This design was run with a modified .lib file in place of the original IHP SG13G2 PDK's. Gate delays, capacitances and power were changed (see the excerpt below), so these are not the results of the original IHP SG13G2. The PDK's .lef, .gds and wire RC files are unchanged.

==> src/rtl/pipeline_hazard_ctrl.sv <==
// Stall/flush controller for the 5-stage pipeline: load-use bubbles, data-memory freeze,
// ID-stage branch flushes, memory watchdog and saturating stall/flush statistics.
module pipeline_hazard_ctrl #(
  parameter int MAX_WAIT = 16,
  parameter int CNT_W    = 16
) (
  input  logic             clk,
  input  logic             reset,
  input  logic             id_ex_mem_read_i,
  input  logic [4:0]       id_ex_rt_i,
  input  logic [4:0]       if_id_rs_i,
  input  logic [4:0]       if_id_rt_i,
  input  logic             branch_taken_i,
  input  logic             mem_req_i,
  input  logic             mem_ready_i,
  output logic             pc_en_o,
  output logic             if_id_en_o,
  output logic             id_ex_en_o,
  output logic             ex_mem_en_o,
  output logic             mem_wb_en_o,
  output logic             if_id_flush_o,
  output logic             id_ex_flush_o,
  output logic             fault_o,
  output logic [1:0]       state_o,
  output logic [CNT_W-1:0] stall_cnt_o,
  output logic [CNT_W-1:0] flush_cnt_o
);
  typedef enum logic [1:0] {RUN = 2'd0, MEM_WAIT = 2'd1, FAULT = 2'd2} state_e;

  state_e           state_q, state_d;
  logic [7:0]       wait_q, wait_d;
  logic [8:0]       wait_inc;
  logic             pend_q, pend_d;
  logic [CNT_W-1:0] stall_q, stall_d, flush_q, flush_d;
  logic             load_use, mem_stall;
  logic [4:0]       adv_en, en;  // {pc, if_id, id_ex, ex_mem, mem_wb}
  logic             adv_if_fl, adv_id_fl, if_fl, id_fl;

  assign load_use  = id_ex_mem_read_i & (id_ex_rt_i != 5'd0) &
                     ((id_ex_rt_i == if_id_rs_i) | (id_ex_rt_i == if_id_rt_i));
  assign mem_stall = mem_req_i & ~mem_ready_i;
  assign wait_inc  = {1'b0, wait_q} + 9'd1;

  // Decode for a cycle where memory lets the pipeline move; a load-use stall
  // swallows the branch since the ID instruction will re-resolve it.
  always_comb begin
    adv_en    = 5'b11111;
    adv_if_fl = 1'b0;
    adv_id_fl = 1'b0;
    if (load_use) begin
      adv_en    = 5'b00111;
      adv_id_fl = 1'b1;
    end else if (branch_taken_i | pend_q) begin
      adv_if_fl = 1'b1;
    end
  end

  always_comb begin
    state_d = state_q;
    wait_d  = wait_q;
    pend_d  = pend_q;
    en      = '0;
    if_fl   = 1'b0;
    id_fl   = 1'b0;
    case (state_q)
      RUN: begin
        if (mem_stall) begin
          // The entry cycle already counts toward the watchdog limit.
          state_d = (MAX_WAIT == 1) ? FAULT : MEM_WAIT;
          wait_d  = 8'd1;
          pend_d  = pend_q | branch_taken_i;
        end else begin
          en    = adv_en;
          if_fl = adv_if_fl;
          id_fl = adv_id_fl;
          if (adv_if_fl) pend_d = 1'b0;
        end
      end
      MEM_WAIT: begin
        if (!mem_ready_i) begin
          pend_d = pend_q | branch_taken_i;
          wait_d = wait_inc[7:0];
          if (wait_inc == 9'(MAX_WAIT)) state_d = FAULT;
        end else begin
          en      = adv_en;
          if_fl   = adv_if_fl;
          id_fl   = adv_id_fl;
          state_d = RUN;
          wait_d  = '0;
          if (adv_if_fl) pend_d = 1'b0;
        end
      end
      default: ;
    endcase
  end

  always_comb begin
    stall_d = stall_q;
    flush_d = flush_q;
    if (!en[4] && state_q != FAULT && stall_q != '1) stall_d = stall_q + CNT_W'(1);
    if ((if_fl | id_fl) && flush_q != '1)            flush_d = flush_q + CNT_W'(1);
  end

  always_ff @(negedge clk or negedge reset) begin
    if (!reset) begin
      state_q <= RUN;
      wait_q  <= '0;
      pend_q  <= 1'b0;
      stall_q <= '0;
      flush_q <= '0;
    end else begin
      state_q <= state_d;
      wait_q  <= wait_d;
      pend_q  <= pend_d;
      stall_q <= stall_d;
      flush_q <= flush_d;
    end
  end

  assign {pc_en_o, if_id_en_o, id_ex_en_o, ex_mem_en_o, mem_wb_en_o} = en;
  assign if_id_flush_o = if_fl;
  assign id_ex_flush_o = id_fl;
  assign fault_o       = (state_q == FAULT);
  assign state_o       = state_q;
  assign stall_cnt_o   = stall_q;
  assign flush_cnt_o   = flush_q;
endmodule
==> config.mk <==
export PLATFORM = ihp-sg13g2
export DESIGN_NAME = pipeline_hazard_ctrl
export DESIGN_NICKNAME = d
export VERILOG_FILES = /design/src/rtl/pipeline_hazard_ctrl.sv
export SDC_FILE = /design/constraint.sdc
export NUM_CORES = 1
export LEC_CHECK = 0
export BUFFER_PORTS_ARGS = -buffer_cell sg13g2_buf_2
export CAP_MARGIN = 30
export CORE_MARGIN = 20
export CORE_UTILIZATION = 40
export DETAILED_ROUTE_END_ITERATION = 8
export HOLD_SLACK_MARGIN = 0.03
export LIB_FILES = /design/modified/sg13g2_stdcell_typ_1p20V_25C.lib
export SLEW_MARGIN = 20
export SYNTH_ARGS = -nofsm -noshare
export SYNTH_HDL_FRONTEND = slang
export SYNTH_SLANG_ARGS = --single-unit
==> constraint.sdc <==
create_clock -name clk -period 2 [get_ports clk]
set_input_delay 0.5 -clock clk [delete_from_list [all_inputs] [get_ports clk]]
set_output_delay 0.5 -clock clk [all_outputs]
set_load 0.1 [all_outputs]
==> ihp-sg13g2_excerpts/config.mk <==
# Some lines of ihp-sg13g2/config.mk
# A value set with ?= is a default, which the design's own settings replace.
export DONT_USE_CELLS += \
sg13g2_lgcp_1 \
sg13g2_sighold \
sg13g2_slgcp_1 \
sg13g2_dfrbp_2
export CORE_MARGIN ?= 17.5
export PLACE_DENSITY ?= 0.65
export MIN_ROUTING_LAYER    ?= Metal2
export MAX_ROUTING_LAYER    ?= Metal5
==> ihp-sg13g2_excerpts/tech.lef <==
# Some lines of ihp-sg13g2/lef/sg13g2_tech.lef
LAYER Metal1
  TYPE ROUTING ;
  DIRECTION HORIZONTAL ;
  PITCH 0.42 ;
  WIDTH 0.16 ;
END Metal1
LAYER Metal2
  TYPE ROUTING ;
  DIRECTION VERTICAL ;
  PITCH 0.48 ;
  WIDTH 0.20 ;
END Metal2
LAYER Metal3
  TYPE ROUTING ;
  DIRECTION HORIZONTAL ;
  PITCH 0.42 ;
  WIDTH 0.20 ;
END Metal3
LAYER Metal4
  TYPE ROUTING ;
  DIRECTION VERTICAL ;
  PITCH 0.48 ;
  WIDTH 0.20 ;
END Metal4
LAYER Metal5
  TYPE ROUTING ;
  DIRECTION HORIZONTAL ;
  PITCH 0.42 ;
  WIDTH 0.20 ;
END Metal5
# Some lines of ihp-sg13g2/lef/sg13g2_stdcell.lef
SITE CoreSite
  CLASS CORE ;
  SIZE 0.48 BY 3.78 ;
END CoreSite
==> ihp-sg13g2_excerpts/setRC.tcl <==
# Some lines of ihp-sg13g2/setRC.tcl
# kohm/um and pF/um, for estimates until the routed wires are extracted.
set_layer_rc -layer Metal2 -resistance 2.53519E-03 -capacitance 1.69121E-04
set_layer_rc -layer Metal3 -resistance 1.54329E-03 -capacitance 1.82832E-04
set_layer_rc -layer Metal4 -resistance 6.31424E-04 -capacitance 1.66454E-04
set_layer_rc -layer Metal5 -resistance 6.84051E-04 -capacitance 8.57431E-05
set_wire_rc -signal -resistance 2.07259E-03 -capacitance 1.73072E-04
set_wire_rc -clock -resistance 2.48603E-03 -capacitance 1.44812E-04
==> ihp-sg13g2_excerpts/modified/cells.lib <==
/* modified .lib (not the original values) */
/* An excerpt, not the whole library; the values are the modified ones that the flow read. Cells:
   for some kinds of gate, the type with the most total area after synthesis of run 1. The tables
   are samples, cut to their first index points. Everything else is left out. */
/* /design/modified/sg13g2_stdcell_typ_1p20V_25C.lib (modified) */
library (sg13g2_stdcell_typ_1p20V_25C) {
  delay_model : table_lookup;
  capacitive_load_unit (1,pf);
  leakage_power_unit : "1pW";
  time_unit : "1ns";
  voltage_unit : "1V";
  nom_voltage : 1.2;
  power_lut_template (POWER_7x7ds1) {
    variable_1 : input_transition_time;
    variable_2 : total_output_net_capacitance;
  }
  lu_table_template (TIMING_DELAY_7x7ds1) {
    variable_1 : input_net_transition;
    variable_2 : total_output_net_capacitance;
  }
  power_lut_template (passive_POWER_7x1ds1) {
    variable_1 : input_transition_time;
  }
  cell (sg13g2_a21o_1) {
    area : 12.7008;
    cell_leakage_power : 94.9776;
    pin (X) {
      direction : "output";
      function : "((A1*A2)+B1)";
      timing () {
        related_pin : "A1";
        timing_sense : positive_unate;
        timing_type : combinational;
        cell_rise (TIMING_DELAY_7x7ds1) {
          index_1 ("0.0186, 0.0966");
          index_2 ("0.001, 0.0234");
          values ( \
            "0.0880379, 0.165091", \
            "0.127141, 0.20433" \
          );
        }
      }
    }
    pin (A1) {
      direction : "input";
      capacitance : 0.0032611;
    }
    pin (A2) {
      direction : "input";
      capacitance : 0.00336881;
    }
    pin (B1) {
      direction : "input";
      capacitance : 0.00315796;
    }
  }
  cell (sg13g2_and3_1) {
    area : 12.7008;
    cell_leakage_power : 90.9304;
    pin (X) {
      direction : "output";
      function : "(A*B*C)";
      timing () {
        related_pin : "A";
        timing_sense : positive_unate;
        timing_type : combinational;
        cell_rise (TIMING_DELAY_7x7ds1) {
          index_1 ("0.0186, 0.0966, 0.174");
          index_2 ("0.001, 0.0234, 0.039");
          values ( \
            "0.110577, 0.203575, 0.257649", \
            "0.149691, 0.243316, 0.297745", \
            "0.178164, 0.273677, 0.328133" \
          );
        }
      }
    }
    pin (A) {
      direction : "input";
      capacitance : 0.00289072;
    }
    pin (B) {
      direction : "input";
      capacitance : 0.00286643;
    }
    pin (C) {
      direction : "input";
      capacitance : 0.00287563;
    }
  }
  cell (sg13g2_buf_1) {
    area : 7.2576;
    cell_leakage_power : 81.6346;
    pin (X) {
      direction : "output";
      function : "A";
      timing () {
        related_pin : "A";
        timing_sense : positive_unate;
        timing_type : combinational;
        cell_rise (TIMING_DELAY_7x7ds1) {
          index_1 ("0.0186, 0.0966, 0.174");
          index_2 ("0.001, 0.0234, 0.039");
          values ( \
            "0.0492039, 0.114162, 0.157302", \
            "0.0821446, 0.147736, 0.190946", \
            "0.10275, 0.169071, 0.2122" \
          );
        }
      }
    }
    pin (A) {
      direction : "input";
      capacitance : 0.00190125;
    }
  }
  cell (sg13g2_dfrbpq_1) {
    area : 48.9888;
    cell_leakage_power : 490.095;
    pin (Q) {
      direction : "output";
      function : "IQ";
      timing () {
        related_pin : "CLK";
        timing_sense : non_unate;
        timing_type : rising_edge;
        cell_rise (TIMING_DELAY_7x7ds1) {
          index_1 ("0.0186, 0.0966, 0.174");
          index_2 ("0.001, 0.0234, 0.039");
          values ( \
            "0.201642, 0.285807, 0.341685", \
            "0.250109, 0.335016, 0.391043", \
            "0.283222, 0.367973, 0.423986" \
          );
        }
      }
    }
    pin (CLK) {
      direction : "input";
      capacitance : 0.00304665;
      internal_power () {
        rise_power (passive_POWER_7x1ds1) {
          index_1 ("0.0186, 0.0966");
          values ( \
            "0.0163493, 0.0157775" \
          );
        }
      }
    }
    pin (D) {
      direction : "input";
      capacitance : 0.00156158;
    }
    pin (RESET_B) {
      direction : "input";
      capacitance : 0.00559533;
    }
    ff (IQ,IQN) {
      clear : "RESET_B'";
      clocked_on : "CLK";
      next_state : "D";
    }
  }
  cell (sg13g2_inv_1) {
    area : 5.4432;
    cell_leakage_power : 49.7725;
    pin (Y) {
      direction : "output";
      function : "!(A)";
      timing () {
        related_pin : "A";
        timing_sense : negative_unate;
        timing_type : combinational;
        cell_rise (TIMING_DELAY_7x7ds1) {
          index_1 ("0.0186, 0.0966, 0.174");
          index_2 ("0.001, 0.0234");
          values ( \
            "0.0232381, 0.0959335", \
            "0.0450117, 0.143938", \
            "0.055889, 0.181964" \
          );
        }
      }
    }
    pin (A) {
      direction : "input";
      capacitance : 0.0026954;
    }
  }
  cell (sg13g2_mux2_1) {
    area : 18.144;
    cell_leakage_power : 160.12;
    pin (X) {
      direction : "output";
      function : "(!S*A0)+(S*A1)";
      timing () {
        related_pin : "A0";
        timing_sense : positive_unate;
        timing_type : combinational;
        cell_rise (TIMING_DELAY_7x7ds1) {
          index_1 ("0.0186, 0.0966, 0.174");
          index_2 ("0.001, 0.0234, 0.039");
          values ( \
            "0.0855388, 0.162, 0.210062", \
            "0.12399, 0.200812, 0.248977", \
            "0.150155, 0.227944, 0.276265" \
          );
        }
      }
    }
    pin (A0) {
      direction : "input";
      capacitance : 0.00328105;
    }
    pin (A1) {
      direction : "input";
      capacitance : 0.00340384;
    }
    pin (S) {
      direction : "input";
      capacitance : 0.00595937;
    }
  }
  cell (sg13g2_nand3_1) {
    area : 9.072;
    cell_leakage_power : 70.6197;
    pin (Y) {
      direction : "output";
      function : "!(A*B*C)";
      timing () {
        related_pin : "A";
        timing_sense : negative_unate;
        timing_type : combinational;
        cell_rise (TIMING_DELAY_7x7ds1) {
          index_1 ("0.0186, 0.0966, 0.174");
          index_2 ("0.001, 0.0234, 0.039");
          values ( \
            "0.0187016, 0.0652527, 0.096817", \
            "0.0359848, 0.0966286, 0.129208", \
            "0.044561, 0.121562, 0.157895" \
          );
        }
      }
      internal_power () {
        related_pin : "C";
        rise_power (POWER_7x7ds1) {
          index_1 ("0.0186, 0.0966, 0.174");
          index_2 ("0.001, 0.0234");
          values ( \
            "0.00260777, 0.00262099", \
            "0.00237236, 0.00250268", \
            "0.00243877, 0.00244014" \
          );
        }
      }
    }
    pin (A) {
      direction : "input";
      capacitance : 0.00299496;
    }
    pin (B) {
      direction : "input";
      capacitance : 0.00312987;
    }
    pin (C) {
      direction : "input";
      capacitance : 0.00309834;
    }
  }
  cell (sg13g2_nor2_1) {
    area : 7.2576;
    cell_leakage_power : 50.5833;
    pin (Y) {
      direction : "output";
      function : "!(A+B)";
      timing () {
        related_pin : "A";
        timing_sense : negative_unate;
        timing_type : combinational;
        cell_rise (TIMING_DELAY_7x7ds1) {
          index_1 ("0.0186, 0.0966");
          index_2 ("0.001, 0.0234");
          values ( \
            "0.0574686, 0.236896", \
            "0.0898865, 0.279535" \
          );
        }
      }
    }
    pin (A) {
      direction : "input";
      capacitance : 0.00288865;
    }
    pin (B) {
      direction : "input";
      capacitance : 0.00277311;
    }
  }
  cell (sg13g2_o21ai_1) {
    area : 9.072;
    cell_leakage_power : 107.644;
    pin (Y) {
      direction : "output";
      function : "!((A1+A2)*B1)";
      timing () {
        related_pin : "A1";
        timing_sense : negative_unate;
        timing_type : combinational;
        cell_rise (TIMING_DELAY_7x7ds1) {
          index_1 ("0.0186, 0.0966");
          index_2 ("0.001, 0.0234");
          values ( \
            "0.062831, 0.210209", \
            "0.0896274, 0.24067" \
          );
        }
      }
    }
    pin (A1) {
      direction : "input";
      capacitance : 0.00320297;
    }
    pin (A2) {
      direction : "input";
      capacitance : 0.00317357;
    }
    pin (B1) {
      direction : "input";
      capacitance : 0.00304915;
    }
  }
  cell (sg13g2_or4_1) {
    area : 14.5152;
    cell_leakage_power : 85.6352;
    pin (X) {
      direction : "output";
      function : "(A+B+C+D)";
      timing () {
        related_pin : "A";
        timing_sense : positive_unate;
        timing_type : combinational;
        cell_rise (TIMING_DELAY_7x7ds1) {
          index_1 ("0.0186, 0.0966, 0.174");
          index_2 ("0.001, 0.0234, 0.039");
          values ( \
            "0.0884905, 0.17972, 0.237603", \
            "0.144925, 0.235955, 0.293857", \
            "0.183923, 0.27657, 0.334261" \
          );
        }
      }
    }
    pin (A) {
      direction : "input";
      capacitance : 0.00292427;
    }
    pin (B) {
      direction : "input";
      capacitance : 0.00282178;
    }
    pin (C) {
      direction : "input";
      capacitance : 0.00278476;
    }
    pin (D) {
      direction : "input";
      capacitance : 0.00269199;
    }
  }
  cell (sg13g2_xnor2_1) {
    area : 14.5152;
    cell_leakage_power : 183.081;
    pin (Y) {
      direction : "output";
      function : "!(A^B)";
      timing () {
        related_pin : "A";
        timing_sense : non_unate;
        timing_type : combinational;
        cell_rise (TIMING_DELAY_7x7ds1) {
          index_1 ("0.0186, 0.0966, 0.174");
          index_2 ("0.001, 0.0234, 0.039");
          values ( \
            "0.0663632, 0.227426, 0.337143", \
            "0.0999641, 0.266671, 0.376832", \
            "0.120838, 0.300568, 0.41168" \
          );
        }
      }
      internal_power () {
        related_pin : "B";
        rise_power (POWER_7x7ds1) {
          index_1 ("0.0186, 0.0966, 0.174");
          index_2 ("0.001, 0.0234");
          values ( \
            "0.0111365, 0.0110902", \
            "0.0106645, 0.0108852", \
            "0.0106723, 0.0109047" \
          );
        }
      }
    }
    pin (A) {
      direction : "input";
      capacitance : 0.00494718;
    }
    pin (B) {
      direction : "input";
      capacitance : 0.00447771;
    }
  }
}
# results with the modified .lib
# Word level (Yosys, flattened, before mapping)
# Cells that the tools add are included.
# op_classes
add_sub_neg,3
n_eq_ne,10
muxes,24
bitwise_logic,7
reduce_logical,9
# ops
cell,n
16-bit by 1-bit adder with 16-bit output (second input constant),2
16-bit != test (second input constant),2
8-bit 2-to-1 mux,2
8-bit one-hot mux with 2 select lines,1
5-bit 2-to-1 mux,3
5-bit equality test,2
1-bit 2-to-1 mux,10
5-bit one-hot mux with 2 select lines,1
8-bit by 1-bit adder with 9-bit output (second input constant),1
9-bit by 5-bit equality test with 1-bit output (second input constant),1
2-bit 2-to-1 mux,3
1-bit one-hot mux with 2 select lines,3
5-bit nonzero test,1
2-bit != test (second input constant),2
2-bit one-hot mux with 2 select lines,1
1-bit AND,3
1-bit logical AND,3
3-bit != test (second input constant),1
1-bit OR,3
3-bit AND reduction,1
2-bit by 1-bit equality test with 1-bit output (second input constant),1
2-bit equality test (second input constant),1
2-bit logical NOT,1
2-bit AND reduction,1
3 further kinds,3
# totals
register_bits,43
output_inout_bits,42
wordCells,58

# Depth between registers and ports, before layout
# Gate-level depths: netlist of run 1.
# logic_depth
depth_word,9
depth_mapped,9
depth_no_buf,6

# The excerpt's cells in the synthesized netlist of run 1
# synth_cells_by_type
lib_cell,n,total_area_um2
dfrbpq_1,43,2106.5
xnor2_1,22,319.3
nand3_1,16,145.2
nor2_1,18,130.6
and3_1,7,88.9
o21ai_1,9,81.6
mux2_1,3,54.4
a21o_1,3,38.1
buf_1,5,36.3
inv_1,6,32.7
or4_1,1,14.5
other types (20),91,1037.8
total,224,4086.0

# results with the modified .lib
==> results.toml, run 1 <==
[status]
outcome = "complete, but fails checks"
violations = "setup timing"

[clocking]
clk_latency_ps = 240
clk_path_buf_depth = 2
tritoncts = "done"
postCtsHoldBufs = 0
cts_buffers = 9
cts_root_buffer = "buf_4"
path_clk_slew_ps = 40
cts.sinks = 43
cts.htree.levels = 3

[setup_path]
critPathMaxFanout = 3
cp.arrival_ps = 2170
worstPathRequired_ps = 1500
cp-startpoint = "state_o[0]"
criticalPathCategory = "reg2out"
reg2reg_from = "flush_cnt_o[7]"
cp-end-kind = "primary output"
critical_path.startpoint_type = "register"

[grt]
grt_usage = 0.06791
grt_pass1_vias = 2316
grt_pass1_wl_um = 15080
grt_max_degree = 9
antenna_found_initial = 0
grt-ovfl-total = 0

[power]
powerDensity_nw_per_um2 = 424.7
p_sw_uw = 665.2
p_leak_nw = 252.4
max-vdd-ir-drop_v = 0.01601
finalPower_mw = 3.055
p_seq_frac = 0.615
swShare = 0.2178
p_int_mw = 2.389
p_clk_frac = 0.200
combPwrFrac = 0.185

[placed_design]
dp.cells = 350
dp_hpwl_um = 6501
place_congestion = 0.5458
port_buffers = 62

[yosys]
synth_common_cells = "43 x dfrbpq_1, 22 x xnor2_1, 20 x xor2_1"
synth_largest_area_cell = "dfrbpq_1"
yosysWarnings = 1
synth_area_leaders = "dfrbpq_1 52%, xnor2_1 7.8%, xor2_1 7.1%"
yosys.area.top_type_share = 0.5156
ys_ff_latch = 43
syn_area_um2 = 4086
synth_area_per_cell_um2 = 18.24
synth.most_common_cell = "dfrbpq_1"
ys_seq_area_frac = 0.5156
synth_fp_nets = 245
synth_top_flop_cell = "dfrbpq_1"
netlist_instances = 224
yosysUniqueCellTypes = 31

[timing]
tightest_slew_ps = 395.4
worst_hold_slack_ps = 419.3
setup_viol = 83
slew_headroom = 0.8423
tns_ps = -28030
drv_fanout = 0
finClkSkew_ps = 21.75
finalHoldViolCount = 0
timing.final.ws_setup_ps = -666.0
slew_violations = 0
rsz0062_at_grt = "true"

[routing]
post_drt_via_cell_ratio = 5.270
vias = 2319
drc = 0
postRouteAntennaNets = 0
wirelength_um = 10570
dr_wl_metal4_um = 227
wire_per_inst_um = 24.03
drt_iter0_drc = 162
wl_metal3_um = 3955
wl_metal2_um = 6391
dr.pass1.iters = 4

[run]
cap_violations = 0

[floorplanning]
die_area_um2 = 19900
core_um2 = 9907
die_h_um = 141.1
ios = 63
start_util = 0.4125
n_tap_cell = 0
num_rows = 26
die_w_um = 141.1

[layout]
fin_nets = 458
antenna_cells = 0
final_cells = 440
nFillCells = 424
area_growth_syn_to_layout_pct = 76.02
drive_gt1_frac = 0.3386
finish.utilization = 0.7260

[min_path]
hp-start = "wait_q[1]"
hold_class = "reg2reg"
worst max-delay path: stages, from the launching register on:
cell and delay, ps:
dfrbpq_2 240, nor2_2 60, o21ai_1 90, buf_2 110, inv_4 30, o21ai_1 50
buf_2 120, buf_2 90, inv_4 50, buf_16 90
routing by layer:
metal / GRT usage / part of all wire
Metal4: 0 / 0.021
Metal3: 0.09324 / 0.37
Metal2: 0.1912 / 0.60
Metal5: 0 / 0
path summary, 6_finish.rpt:
kind | to | slack (ps) | depth (start not counted)
max in group asynchronous | wait_q[5] | 190 | 2
min in group asynchronous | stall_cnt_o[11] | 1630 | 2
worst max register to register | flush_cnt_o[4] | 280 | 11
worst min-delay path | wait_q[1] | 420 | 2
worst min register to register | wait_q[1] | 420 | 2
worst max-delay path | pc_en_o | -670 | 9
layout make-up:
type | instances | area (µm²) | area share
clock buffers | 9 | 130.6 | 0.01816
multi-input cells | 167 | 1918 | 0.2666
flip-flops and latches | 43 | 2168 | 0.3015
clock inverters | 48 | 261.3 | 0.03633
repair buffers | 167 | 2669 | 0.3711
inverters | 6 | 45.36 | 0.006307
layout by cell type (no fill, tap or decap), drive strengths merged, types with 9 or more instances in the layout:
master | netlist | layout
buf | 7 | 176
inv | 7 | 54
dfrbpq | 43 | 43
xnor2 | 22 | 22
xor2 | 20 | 20
nand2 | 18 | 18
nor2 | 18 | 18
nand3 | 16 | 16
nand4 | 12 | 12
o21ai | 9 | 9
power by group through the flow:
stage	Clock (mW)	Combinational, mW	Sequential [mW]
finish	0.612	0.565	1.88
global route	0.678	0.590	1.88
CTS	0.598	0.527	1.88
detailed placement	0.103	0.405	1.88
global placement	0.103	0.400	1.88
floorplan	0.103	0.0804	2.08
flip-flops by register name, summed over array words and instances, names as in the netlist:
register	cells
stall_cnt_o	16
pend_q	1
state_o	2
flush_cnt_o	16
wait_q	8
what timing repair did:
item                       in CTS  in global routing
setup buffers                  19                 23
gates resized for setup       116                 30
pin swaps                      18                 14
setup endpoints to repair      83                 85
stage by stage:
step | setup slack, ps | instance area (µm²)
after floorplan | -1140 | 4251
after global placement | -912.0 | 5229
after detailed placement | -931.0 | 5229
after CTS | -671.5 | 6775
after global routing | -750.9 | 7192
final | -666.0 | 7192
cell families (layout without fill, tap and decap cells):
group / Yosys count / count (layout) / synth area share
buf+inv: 14 / 230 / 0.02664
simple gates: 104 / 104 / 0.2504
xor+xnor: 42 / 42 / 0.1492
mux: 3 / 3 / 0.01332
flops: 43 / 43 / 0.5156
compound gates: 18 / 18 / 0.04483
No activity file was read; power rests on OpenSTA's default activity.
==> inputs of run 2 (changes only) <==
SLEW_MARGIN = default   (was 20)
TNS_END_PERCENT = 10   (was default)
# results with the modified .lib
==> run 2 against run 1 <==
  * The run still ends with setup timing unresolved
  * Core utilization down 1.9 points
  * Worst hold slack worse by 12 ps
  * Sequential power is essentially flat
  * Final cell count is 1.6% lower
  * Wire length down 5.6%
  * Clock power decreased by 1%
  * Highest routed layer unchanged
  * Clock-buffer cell count did not move
  * Largest power group unchanged
  * Final area decreased by 2.6%
==> results.toml, run 2 (same netlist as run 1, synthesis figures left out) <==
[layout]
final_cells = 433
layout_common_cells = "71 x buf_1, 51 x inv_1, 41 x buf_8, 34 x dfrbpq_2, 33 x buf_2"
fin_nets = 451
layout_commonest_cell = "buf_1"
area_growth_syn_to_layout_pct = 71.49
drive_gt1_frac = 0.3533
antenna_cells = 0
design_area_um2 = 7007

[setup_path]
cp.arrival_ps = 1750
slowest_delay_ps = 110
path_cells = "buf_16 > nor2_2 > buf_1 > buf_1 > buf_1 > buf_1 > buf_1 > buf_1 > buf_1 > buf_1 > buf_1 > buf_1 > buf_2 > buf_8 > buf_8 > buf_8 > nor4_2 > a21o_1"
critical_path.startpoint_type = "input port"
worstPathRequired_ps = 1070
reg2reg_from = "flush_cnt_o[9]"
cp-end-kind = "register"
cp_top_family = "buffers and inverters"
path_buf_inv = 15
reg2reg_depth = 9
cpMaxStageDelayCell = "nor4_2"
cp-startpoint = "mem_req_i"
criticalPathCategory = "in2reg"
r2r_slack_ps = 250
critPathMaxFanout = 2
crit_top_cell = "buf_1"
timing.rr.end = "flush_cnt_o[12]"

[grt]
grt-ovfl-total = 0
grt_pass1_wl_um = 15260
grt_usage = 0.06960
antenna_found_initial = 0
grt_pass1_vias = 2306
grt_max_degree = 9

[routing]
wire_per_inst_um = 23.05
post_drt_via_cell_ratio = 5.194
wl_metal3_um = 3895
vias = 2249
dr_wl_metal4_um = 168
wl_metal2_um = 5915
postRouteAntennaNets = 0
drt_iter0_drc = 172
drc = 0
wirelength_um = 9979
dr.pass1.iters = 4

[power]
finalPower_mw = 3.022
p_leak_nw = 266.3
powerDensity_nw_per_um2 = 431.3
max-vdd-ir-drop_v = 0.007890

[placed_design]
place_congestion = 0.5422
dp.cells = 358
place_area_um2 = 5211
port_buffers = 62
dp_hpwl_um = 6715

[timing]
slew_headroom = 0.8453
drv_fanout = 0
tightest_slew_ps = 388.0
finalHoldViolCount = 0
finClkSkew_ps = 10.89
slew_violations = 0
tns_ps = -28480
worst_hold_slack_ps = 407.4
setup_viol = 84
rsz0062_at_grt = "true"
timing.final.ws_setup_ps = -677.6

[clocking]
cts.htree.levels = 3
cts_root_buffer = "buf_4"
clk_latency_ps = 230
cts_buffers = 9
clk_path_buf_depth = 2
path_clk_slew_ps = 30
cts.sinks = 43
tritoncts = "done"

[floorplanning]
core_um2 = 9907
n_tap_cell = 0
ios = 63
start_util = 0.4125
die_h_um = 141.1
die_area_um2 = 19900
num_rows = 26
die_w_um = 141.1

[run]
cap_violations = 0

[min_path]
min_delay_path_depth = 1
whs_endpoint = "flush_cnt_o[12]"
hold_class = "reg2reg"
hp-start = "flush_cnt_o[12]"

[status]
outcome = "complete, but fails checks"
violations = "setup timing"
[run 2: power breakdown]
part / switching (mW) / internal, mW / total [mW]
clock: 0.332 / 0.271 / 0.604
sequential: 0.0245 / 1.85 / 1.87
combinational: 0.294 / 0.251 / 0.545
[run 2: final cells by class]
cell class              count  area [µm²]
clock buffers               9       130.6
repair buffers            160        2462
multi-input cells         167        1932
clock inverters            48       261.3
flip-flops and latches     43        2168
inverters                   6       52.62
fillers                   429        2899
[run 2: per-stage QoR]
step           setup slack [ps]    util
6_report                 -677.6  0.7073
5_1_grt                  -781.6  0.7073
4_1_cts                  -675.4  0.6885
3_5_place_dp             -927.3  0.5260
3_3_place_gp             -863.8  0.5260
2_1_floorplan             -1140       -
[run 2: metal layers]
layer   up-vias  track usage  share of wire
Metal5        -            0              0
Metal4        0     0.003814          0.017
Metal3       27      0.09592           0.39
Metal2      995       0.1917           0.59
Metal1     1227            -              -
[run 2: repair_timing]
| action | 4_1_cts | 5_1_grt |
|---|---|---|
| hold buffers | 0 | 0 |
| endpoints found under the setup margin | 83 | 84 |
| gates resized for setup | 143 | 26 |
| setup buffers | 21 | 1 |
| pin swaps | 28 | 16 |
[run 2: worst max-delay path by stage]
stage	endpoint	slack (ps)	depth (start not counted)
floorplan	if_id_flush_o	-1140	8
global route	pc_en_o	-780	9
detailed placement	flush_cnt_o[7]	-930	8
CTS	pc_en_o	-680	9
global placement	flush_cnt_o[3]	-860	9
finish	wait_q[0]	-680	18
